===== src/rtl/plru_eviction_engine.sv =====
// rtl/plru_eviction_engine.sv - tree pseudo-LRU eviction engine for one cache set (optional: PLRU_INVALID_FIRST_EN)
module plru_eviction_engine #(
  parameter int NUM_WAYS = 8,
  localparam int LEVELS = $clog2(NUM_WAYS)
) (
  input  logic                clk,
  input  logic                reset_n,
  input  logic [NUM_WAYS-1:0] hitWay,
  input  logic                hit,
  input  logic [NUM_WAYS-1:0] missWay,
  input  logic                miss,
  input  logic [NUM_WAYS-1:0] allocateWay,
  input  logic                allocate,
  output logic [NUM_WAYS-1:0] evictionTarget,
  output logic                evictionReady
);

  localparam int NODE_W = LEVELS + 1;
  localparam int LVL_W  = (LEVELS > 1) ? $clog2(LEVELS) : 1;

  typedef enum logic [1:0] {IDLE, WALK, READY} state_t;

  state_t                state_q, state_d;
  logic [NUM_WAYS-2:0]   tree_q, tree_d, tree_hit;
  logic [NUM_WAYS-2:0]   snap_q, snap_d;
  logic [NODE_W-1:0]     node_q, node_d, node_nxt;
  logic [LVL_W-1:0]      level_q, level_d;
  logic [NUM_WAYS-1:0]   target_q, target_d;
  logic                  ready_q, ready_d;
  logic                  snap_bit;
`ifdef PLRU_INVALID_FIRST_EN
  logic [NUM_WAYS-1:0]   valid_q, valid_d;
`endif

  // Isolate the lowest set bit so non-one-hot inputs behave deterministically.
  function automatic logic [NUM_WAYS-1:0] lsb_onehot(input logic [NUM_WAYS-1:0] v);
    return v & (~v + NUM_WAYS'(1));
  endfunction

  // Index of the lowest set bit (0 when the vector is empty).
  function automatic logic [LEVELS-1:0] oh2idx(input logic [NUM_WAYS-1:0] v);
    logic [NUM_WAYS-1:0] s;
    logic [LEVELS-1:0]   idx;
    logic                found;
    s     = v;
    idx   = '0;
    found = 1'b0;
    for (int i = 0; i < NUM_WAYS; i++) begin
      if (s[0] && !found) begin
        idx   = LEVELS'(i);
        found = 1'b1;
      end
      s = s >> 1;
    end
    return idx;
  endfunction

  // Walk root-to-leaf for way w, pointing every node on the path away from it.
  function automatic logic [NUM_WAYS-2:0] touch(input logic [NUM_WAYS-2:0] t,
                                               input logic [LEVELS-1:0]   w);
    logic [NUM_WAYS-2:0] r;
    logic [LEVELS-1:0]   node;
    logic [LEVELS-1:0]   ws;
    logic                dir;
    r    = t;
    node = '0;
    ws   = w;
    for (int l = 0; l < LEVELS; l++) begin
      dir     = ws[LEVELS-1];
      r[node] = ~dir;
      node    = LEVELS'((32'(node) << 1) + 32'd1 + 32'(dir));
      ws      = ws << 1;
    end
    return r;
  endfunction

  assign snap_bit = snap_q[node_q[LEVELS-1:0]];
  assign node_nxt = {node_q[LEVELS-1:0], 1'b0} + NODE_W'(1) + NODE_W'(snap_bit);

  // Live tree update: hit first, then allocate so allocate wins on shared nodes.
  always_comb begin
    tree_hit = tree_q;
    if (hit && (|hitWay)) tree_hit = touch(tree_q, oh2idx(hitWay));
    tree_d = tree_hit;
    if (allocate && (|allocateWay)) tree_d = touch(tree_hit, oh2idx(allocateWay));
  end

`ifdef PLRU_INVALID_FIRST_EN
  // Mark allocated ways valid.
  always_comb begin
    valid_d = valid_q;
    if (allocate) valid_d = valid_q | lsb_onehot(allocateWay);
  end
`endif

  // Victim selection FSM: next state and registered outputs.
  always_comb begin
    state_d  = state_q;
    snap_d   = snap_q;
    node_d   = node_q;
    level_d  = level_q;
    target_d = target_q;
    ready_d  = ready_q;
    case (state_q)
      IDLE: begin
        if (miss) begin
          if (|missWay) begin
            target_d = lsb_onehot(missWay);
            ready_d  = 1'b1;
            state_d  = READY;
`ifdef PLRU_INVALID_FIRST_EN
          end else if (!(&valid_q)) begin
            target_d = lsb_onehot(~valid_q);
            ready_d  = 1'b1;
            state_d  = READY;
`endif
          end else begin
            snap_d  = tree_d;
            node_d  = '0;
            level_d = '0;
            state_d = WALK;
          end
        end
      end
      WALK: begin
        node_d  = node_nxt;
        level_d = level_q + LVL_W'(1);
        if (level_q == LVL_W'(LEVELS - 1)) begin
          target_d = NUM_WAYS'(1) << (node_nxt - NODE_W'(NUM_WAYS - 1));
          ready_d  = 1'b1;
          state_d  = READY;
        end
      end
      READY: begin
        if (allocate) begin
          target_d = '0;
          ready_d  = 1'b0;
          state_d  = IDLE;
        end
      end
      default: state_d = IDLE;
    endcase
  end

  // State registers with asynchronous reset.
  always_ff @(posedge clk or negedge reset_n) begin
    if (!reset_n) begin
      state_q  <= IDLE;
      tree_q   <= '0;
      snap_q   <= '0;
      node_q   <= '0;
      level_q  <= '0;
      target_q <= '0;
      ready_q  <= 1'b0;
    end else begin
      state_q  <= state_d;
      tree_q   <= tree_d;
      snap_q   <= snap_d;
      node_q   <= node_d;
      level_q  <= level_d;
      target_q <= target_d;
      ready_q  <= ready_d;
    end
  end

`ifdef PLRU_INVALID_FIRST_EN
  // Valid bits with asynchronous reset.
  always_ff @(posedge clk or negedge reset_n) begin
    if (!reset_n) valid_q <= '0;
    else          valid_q <= valid_d;
  end
`endif

  assign evictionTarget = target_q;
  assign evictionReady  = ready_q;

endmodule


===== config.mk =====
export PLATFORM = ihp-sg13g2
export DESIGN_NAME = plru_eviction_engine
export DESIGN_NICKNAME = d
export VERILOG_FILES = /design/src/rtl/plru_eviction_engine.sv
export SDC_FILE = /design/constraint.sdc
export NUM_CORES = 1
export LEC_CHECK = 0
export ABC_AREA = 1
export BUFFER_PORTS_ARGS = -buffer_cell sg13g2_buf_1
export CORE_UTILIZATION = 50
export DETAILED_ROUTE_END_ITERATION = 6
export PLACE_DENSITY_LB_ADDON = 0.3
export SKIP_CTS_REPAIR_TIMING = 1
export SLEW_MARGIN = 15
export SYNTH_ARGS = -nofsm -noshare
export SYNTH_HDL_FRONTEND = slang
export SYNTH_SLANG_ARGS = --single-unit

===== constraint.sdc =====
create_clock -name clk -period 1.7 [get_ports clk]
set_clock_uncertainty 0.15 [all_clocks]
set_input_delay 0.255 -clock clk [delete_from_list [all_inputs] [get_ports clk]]
set_output_delay 0.255 -clock clk [all_outputs]
set_load 0.02 [all_outputs]

======== After elaboration in Yosys (flattened, before gate mapping) ========
Index checks and enable logic that the tools add are counted.
cells by class
  bitwise gates (word level) .............. 9
  muxes and demuxes ....................... 81
  shift-type cells ........................ 1
  add/sub/neg operators ................... 11
  reductions and logical operators ........ 44
  equality and inequality tests ........... 8
  order comparisons ....................... 9
operator list
  cell                                                                                 count
  3-bit 2-to-1 mux                                                                     14
  1-bit 2-to-1 mux                                                                     39
  8-bit 2-to-1 mux                                                                     4
  7-bit bitwise mux                                                                    4
  8-bit case mux with 3 select lines                                                   1
  8-bit OR reduction                                                                   3
  1-bit logical AND                                                                    20
  2-bit 2-to-1 mux                                                                     8
  1-bit zero test                                                                      14
  7-bit 2-to-1 mux                                                                     2
  1-bit demux with 3-bit select                                                        4
  3-bit by 4-bit less-than comparator with 1-bit output, second input constant         3
  2-bit inequality test, second input constant                                         5
  3-bit AND reduction                                                                  3
  8-bit by 1-bit adder with 8-bit output, second input constant                        1
  8-bit bitwise AND                                                                    1
  2-bit by 4-bit less-than comparator with 1-bit output, second input constant         2
  8-bit NOT                                                                            1
  1-bit by 4-bit left shift with 8-bit output, first input constant                    1
  1-bit NOT                                                                            7
  3-bit by 1-bit adder with 3-bit output                                               2
  3-bit by 1-bit adder with 3-bit output, second input constant                        2
  3-bit by 1-bit greater-or-equal comparator with 1-bit output, second input constant  2
  2-bit case mux with 3 select lines                                                   1
  other kinds (16)                                                                     19
word-level totals
  bits of input ports ..................... 29
  flip-flop bits (word level) ............. 30
  output and inout bits ................... 9
  logic and storage cells ................. 170

======== Depth between registers and ports, before layout ========
Gate-level depths: netlist (run 1).
  word-level depth ........................ 43
  mapped depth ............................ 12
  depth with buffers taken out ............ 12

======== Least setup slack after synthesis (run 1) ========
Ideal clock, no wire load.
  path kind ............................... input -> register
  from .................................... input missWay[1]
  to ...................................... register snap_q[3]
  library setup time ...................... 0.122 ns
  required time ........................... 1.428 ns
  cell stages on the path ................. 8
  path buffers ............................ 0
  path slack .............................. 0.388 ns
  arrival time ............................ 1.040 ns
  path through ............................ inv_1 > nand3b_1 > nor2_1 > nand4_1 > nor2_1 > nand2_1 > inv_2 > mux2_1
between the ends
  longest elaborated chain between the ends .. 3
ends and longest elaborated chain
  what                                  line  RTL
  start, declared                       10    input logic [NUM_WAYS-1:0] missWay,
  8-bit OR reduction                    107   if (|missWay) begin
  1-bit NOT (no source line)            -
  3-bit AND reduction (no source line)  -
  end signal, assigned                  158   snap_q <= snap_d;
  end, declared                         25    logic [NUM_WAYS-2:0] snap_q, snap_d;
No other way between the ends.
A chain may end at the register's enable or synchronous reset.

======== Final worst setup path (run 1) ========
  from .................................... register state_q[0]
  to ...................................... register target_q[6], in the netlist evictionTarget[6]
between the ends
  longest elaborated chain between the ends .. 3
ends and longest elaborated chain
  what                                                                          line  RTL
  start, declared                                                               23    state_t state_q, state_d;
  start signal, assigned                                                        156   state_q <= state_d;
  2-bit by 1-bit == test with 1-bit output (tied with other cells)              104   case (state_q)
  2-bit inequality test (no source line) or 3-bit nonzero test (tied branches)  -
  5-bit AND reduction (no source line)                                          -
  end signal, assigned                                                          161   target_q <= target_d;
  end, declared                                                                 28    logic [NUM_WAYS-1:0] target_q, target_d;
Several ways; a longest one is shown, not always the timed one.

==> impl_metrics.tcl, run 1 <==
set metrics [dict create \
    status "completed" \
    yosysSeqAreaShare_pct 44.7 \
    report.final.slew_viol_count 0 \
    htree_levels 3 \
    fin_setup_tns_ns 0 \
    cts_sinks 30 \
    antenna_found_initial 0 \
    final_net_count 322 \
    yosysUniqueCellTypes 27 \
    clock_latency_ns 0.22 \
    avgSynthCellArea_um2 13.6 \
    critical_path.startpoint_type "flip-flop" \
    die_width_um 116 \
    ir_drop_v 0.00775 \
    dr_wl_metal4_um 126 \
    syn_to_final_growth_pct 12.6 \
    worst_ep_arrival_time_ns 1.37 \
    wl_metal3_um 2360 \
    rsz0062_at_grt "no" \
    clock_path_buffers 2 \
    p_seq_share_pct 57.7 \
    viasPerCell 5.52 \
    synth_nets 271 \
    drv_fanout 0 \
    drt_wl_total_um 5520 \
    cp_data_required_time_ns 1.64 \
    end_kind "flip-flop" \
    place_hpwl_um 4620 \
    grt_pass1_vias 1645 \
    slew_headroom_pct 90.2 \
    p_int_w 0.00162 \
    syn_inst 242 \
    multi_input_area_mm2 0.00156 \
    hold_viol 0 \
    cts_root_buf "buf_4" \
    clkPwrFrac_pct 15.9 \
    ys_seq_elements 30 \
    syn-cell-area_mm2 0.00329 \
    dieArea_mm2 0.0135 \
    finalSetupViolCount 0 \
    overflow 0 \
    num-fill-cells 379 \
    powerDensity_mw_per_mm2 608 \
    ant_nets 0 \
    gp_congestion 0.477 \
    firstDrtPassIters 4 \
    drt-initial-drc-count 58 \
    num_rows 21 \
    layout-drive-gt1-share_pct 7.85 \
    leakagePower_nw 180 \
    final_cell_mix "nand2_1, buf_1, inv_1, dfrbpq_1, nor2_1" \
    io_buffer_count 37 \
    route.detailed.drc 0 \
    period_minus_slack_ns 1.43 \
    vias 1617 \
    power_w 0.00225 \
    start_util_pct 51.3 \
    grt_pass1_wl_um 9170 \
    grt_max_degree 9 \
    power_switching_w 0.000628 \
    cts_buffers 9 \
    grt_usage_pct 6.01 \
    switching_share_pct 27.9 \
    path_clk_slew_ns 0.04 \
    setup.worst_path.start "state_q[0]" \
    worstPathMaxFanout 8 \
    path_class "reg -> reg" \
    io_pins 38 \
    reg2reg_from "state_q[0]" \
    hp-class "in -> reg" \
    ys.flop_type "dfrbpq_1" \
    finish.utilization_pct 57.8 \
    hp-start "allocateWay[2]" \
    drv_cap 0 \
    wl_metal2_um 3040 \
    cts_tree "built" \
    tapCellCount 0 \
    period_share_pct 84.3 \
    avgRoutedWirePerCell_um 18.8 \
    yosys_warnings 1 \
    max_freq_mhz 698 \
    p_comb_share_pct 26.4 \
    coreArea_mm2 0.00640 \
    holdWs_ns 0.107 \
    antenna_cells 0 \
    seq_area_mm2 0.00147 \
    fp.dieH_um 116 \
    final_common_cell "nand2_1" \
    worst_pin_slew_ns 0.246 \
]
cell type report:
class                   instances  share of cell area (%)
clock buffers                   9                    3.53
clock inverters                 2                   0.294
inverters                      40                    6.03
multi-input cells             170                    42.2
flip-flops and latches         30                    39.7
repair buffers                 42                    8.24
cell usage after synthesis, types with 5 or more instances:
master	number	share of area, %
nor3_1	8	2.2
a21o_1	5	1.9
inv_1	37	6.1
nand3_1	14	3.9
nand2_1	53	12
a21oi_1	14	3.9
nor2_1	20	4.4
mux2_1	5	2.8
dfrbpq_1	30	45
o21ai_1	19	5.2
state kept, by name, indices dropped and copies added (netlist names):
name and cells:
level_q 2, state_q 2, snap_q 7, node_q 3, evictionTarget 8, evictionReady 1, tree_q 7
power groups by stage:
stage	Clock, W	Sequential (W)	Combinational, W
2_1_floorplan	0	0.00131	0.000450
3_3_place_gp	0	0.00130	0.000589
3_5_place_dp	0	0.00131	0.000591
4_1_cts	0.000366	0.00130	0.000599
5_1_grt	0.000400	0.00131	0.000675
6_report	0.000357	0.00130	0.000594
path summary, 6_finish.rpt:
| path | to | slack (ns) | cells after the start |
|---|---|---|---|
| hold reg to reg | evictionTarget[6] | 0.14 | 2 |
| setup / recovery | evictionTarget[6] | 0.27 | 10 |
| max in group asynchronous | evictionTarget[7] | 0.99 | 2 |
| setup reg to reg | evictionTarget[6] | 0.27 | 10 |
| hold / removal | tree_q[4] | 0.11 | 3 |
| min in group asynchronous | level_q[1] | 0.12 | 1 |
worst max-delay path, cell delays in order (launching register included):
cell and delay (ns):
dfrbpq_1 0.21, inv_1 0.07, nor2_2 0.06, inv_1 0.08, a21oi_1 0.05, nor3_1 0.09
inv_1 0.06, nor2_1 0.13, nand2_2 0.16, buf_1 0.15, o21ai_1 0.10
logic make-up after synthesis:
logic type	after synthesis	share of synthesized area (%)
compound gates	43	12.8
flops	30	44.7
simple gates	121	31.5
xor+xnor	1	0.442
buf+inv	42	7.79
mux	5	2.76
routing by layer:
layer | vias to the layer above | track usage (%) | share of wire (%)
Metal1 | 909 | - | -
Metal3 | 32 | 9.28 | 43
Metal5 | - | 0 | 0
Metal4 | 0 | 0 | 2.3
Metal2 | 676 | 15.6 | 55
through the flow:
| stage | std cells | worst slack, ns | instance area [um^2] |
|---|---|---|---|
| 2_1_floorplan | 242 | 0.388 | 3290 |
| 3_3_place_gp | 282 | 0.169 | 3560 |
| 3_5_place_dp | 282 | 0.154 | 3560 |
| 4_1_cts | 293 | 0.268 | 3700 |
| 5_1_grt | 293 | 0.117 | 3700 |
| 6_report | 293 | 0.268 | 3700 |
(Power assumes the default switching activity.)
==> inputs of run 2 (changes only) <==
==> constraint.sdc (replaced) <==
create_clock -name clk -period 1.3 [get_ports clk]
set_clock_uncertainty 0.15 [all_clocks]
set_input_delay 0.195 -clock clk [delete_from_list [all_inputs] [get_ports clk]]
set_output_delay 0.195 -clock clk [all_outputs]
set_load 0.02 [all_outputs]
==> run 2 against run 1 <==
Net effect: utilization is 7.2 points higher; worst hold slack worse by 0.045 ns; cell count is 18% higher; combinational power is 68% higher; sequential power is 30% higher; final area is 13% higher; critical path type unchanged; critical endpoint unchanged.
==> impl_metrics.tcl, run 2 (synthesis gave the netlist of run 1 again) <==
set metrics [dict create \
    die_width_um 116 \
    worst_ep_arrival_time_ns 1.17 \
    reg2reg_from "state_q[0]" \
    rsz0062_at_grt "yes" \
    grt_usage_pct 6.69 \
    clock_path_buffers 2 \
    place_hpwl_um 5170 \
    dp.cells 331 \
    whs_path_depth 3 \
    final_common_cell "buf_1" \
    fin_cells 346 \
    critical_path.startpoint_type "flip-flop" \
    antenna_cells 0 \
    pre_cts_slack_ns -0.110 \
    finalSetupViolCount 0 \
    period_share_pct 95.2 \
    syn_to_final_growth_pct 26.7 \
    p_int_w 0.00226 \
    end_kind "flip-flop" \
    setup_ws_ns 0.0618 \
    num_rows 21 \
    multi_input_area_mm2 0.00161 \
    reg2reg_depth 10 \
    grt_pass1_vias 1866 \
    avgRoutedWirePerCell_um 18.2 \
    cts_buffers 9 \
    final_cell_mix "buf_1, nand2_1, inv_1, dfrbpq_1, o21ai_1" \
    reg2reg_setup_slack_ns 0.06 \
    cts_root_buf "buf_4" \
    final_net_count 375 \
    overflow 0 \
    antenna_found_initial 0 \
    report.final.slew_viol_count 0 \
    powerDensity_mw_per_mm2 759 \
    finalInstanceArea_mm2 0.00416 \
    power_switching_w 0.000896 \
    path_class "reg -> reg" \
    path_clk_slew_ns 0.04 \
    coreArea_mm2 0.00640 \
    placed_area_mm2 0.00393 \
    drv_fanout 0 \
    num-fill-cells 339 \
    leakagePower_nw 159 \
    period_minus_slack_ns 1.24 \
    grt_max_degree 9 \
    p_seq_share_pct 53.4 \
    io_buffer_count 37 \
    hold_viol 0 \
    worst_pin_slew_ns 0.215 \
    fin_setup_tns_ns 0 \
    grt_pass1_wl_um 10300 \
    vias 1788 \
    viasPerCell 5.17 \
    layout-drive-gt1-share_pct 11.8 \
    drt-initial-drc-count 48 \
    cts_sinks 30 \
    htree_levels 3 \
    fp.dieH_um 116 \
    hp-start "allocate" \
    drt_wl_total_um 6290 \
    switching_share_pct 28.3 \
    gp_congestion 0.474 \
    cp_data_required_time_ns 1.23 \
    ant_nets 0 \
    clock_latency_ns 0.22 \
    cts_tree "built" \
    io_pins 38 \
    tapCellCount 0 \
    status "completed" \
    slew_headroom_pct 91.4 \
    drv_cap 0 \
    seq_area_mm2 0.00147 \
    ir_drop_v 0.00689 \
    route.detailed.drc 0 \
    rr_endpoint "evictionTarget[6]" \
    hold_end "state_q[1]" \
    worstPathMaxFanout 4 \
    hp-class "in -> reg" \
    p_comb_share_pct 31.8 \
    clkPwrFrac_pct 14.8 \
    firstDrtPassIters 4 \
    dieArea_mm2 0.0135 \
    largest_reg_flops 8 \
    max_freq_mhz 808 \
    start_util_pct 51.3 \
]
==> run 2: cell count changes in the layout (fill, tap and decap cells not counted), sizes merged <==
cell,previous run,this run
buf,51,104
==> run 2: layer usage <==
metal | part of all wire, % | routed length [um] | up-vias | global-route usage [%]
Metal1 | - | - | 1016 | -
Metal2 | 57 | 3610 | 757 | 17.5
Metal3 | 42 | 2610 | 15 | 10.2
Metal4 | 1.2 | 73 | 0 | 0
Metal5 | 0 | 0 | - | 0
==> run 2: worst max-delay path, cell delays in order, from the launching register on <==
cell and delay [ns]:
dfrbpq_2 0.20, nor2_1 0.09, inv_1 0.05, buf_1 0.08, nand2_1 0.07, nand2_2 0.07
nor2_2 0.07, nand2b_1 0.12, nor2_2 0.07, a21oi_1 0.05, o21ai_1 0.09
==> run 2: power groups by stage <==
stage               clock (W)  combinational, W  sequential [W]
finish               0.000469           0.00100         0.00169
global route         0.000520           0.00113         0.00171
CTS                  0.000477          0.000942         0.00168
detailed placement          0          0.000931         0.00169
global placement            0          0.000914         0.00169
floorplan                   0          0.000588         0.00171
==> run 2: worst max-delay path by stage <==
stage	slack, ns	end	cells past startpoint	from
after detailed placement	-0.11	snap_q[0]	9	missWay[0]
after global routing	-0.03	evictionTarget[6]	10	state_q[1]
after CTS	-0.03	evictionTarget[0]	10	state_q[1]
after floorplan	0.05	snap_q[3]	8	missWay[1]
after global placement	-0.11	snap_q[4]	11	missWay[0]
final	0.06	evictionTarget[6]	10	state_q[0]
==> run 2: cell type report <==
type | count | area share (%)
clock buffers | 9 | 3.14
clock inverters | 2 | 0.262
inverters | 40 | 5.54
multi-input cells | 170 | 38.6
flip-flops and latches | 30 | 35.4
repair buffers | 95 | 17.0
==> run 2: per-stage QoR <==
stage                     hold slack (ns)  total power, W  utilization (%)
after floorplan                     0.122         0.00230                -
after global placement              0.128         0.00260             61.4
after detailed placement            0.139         0.00262             61.4
after CTS                          0.0555         0.00310             63.6
after global routing               0.0649         0.00335             65.0
final                              0.0627         0.00316             65.0
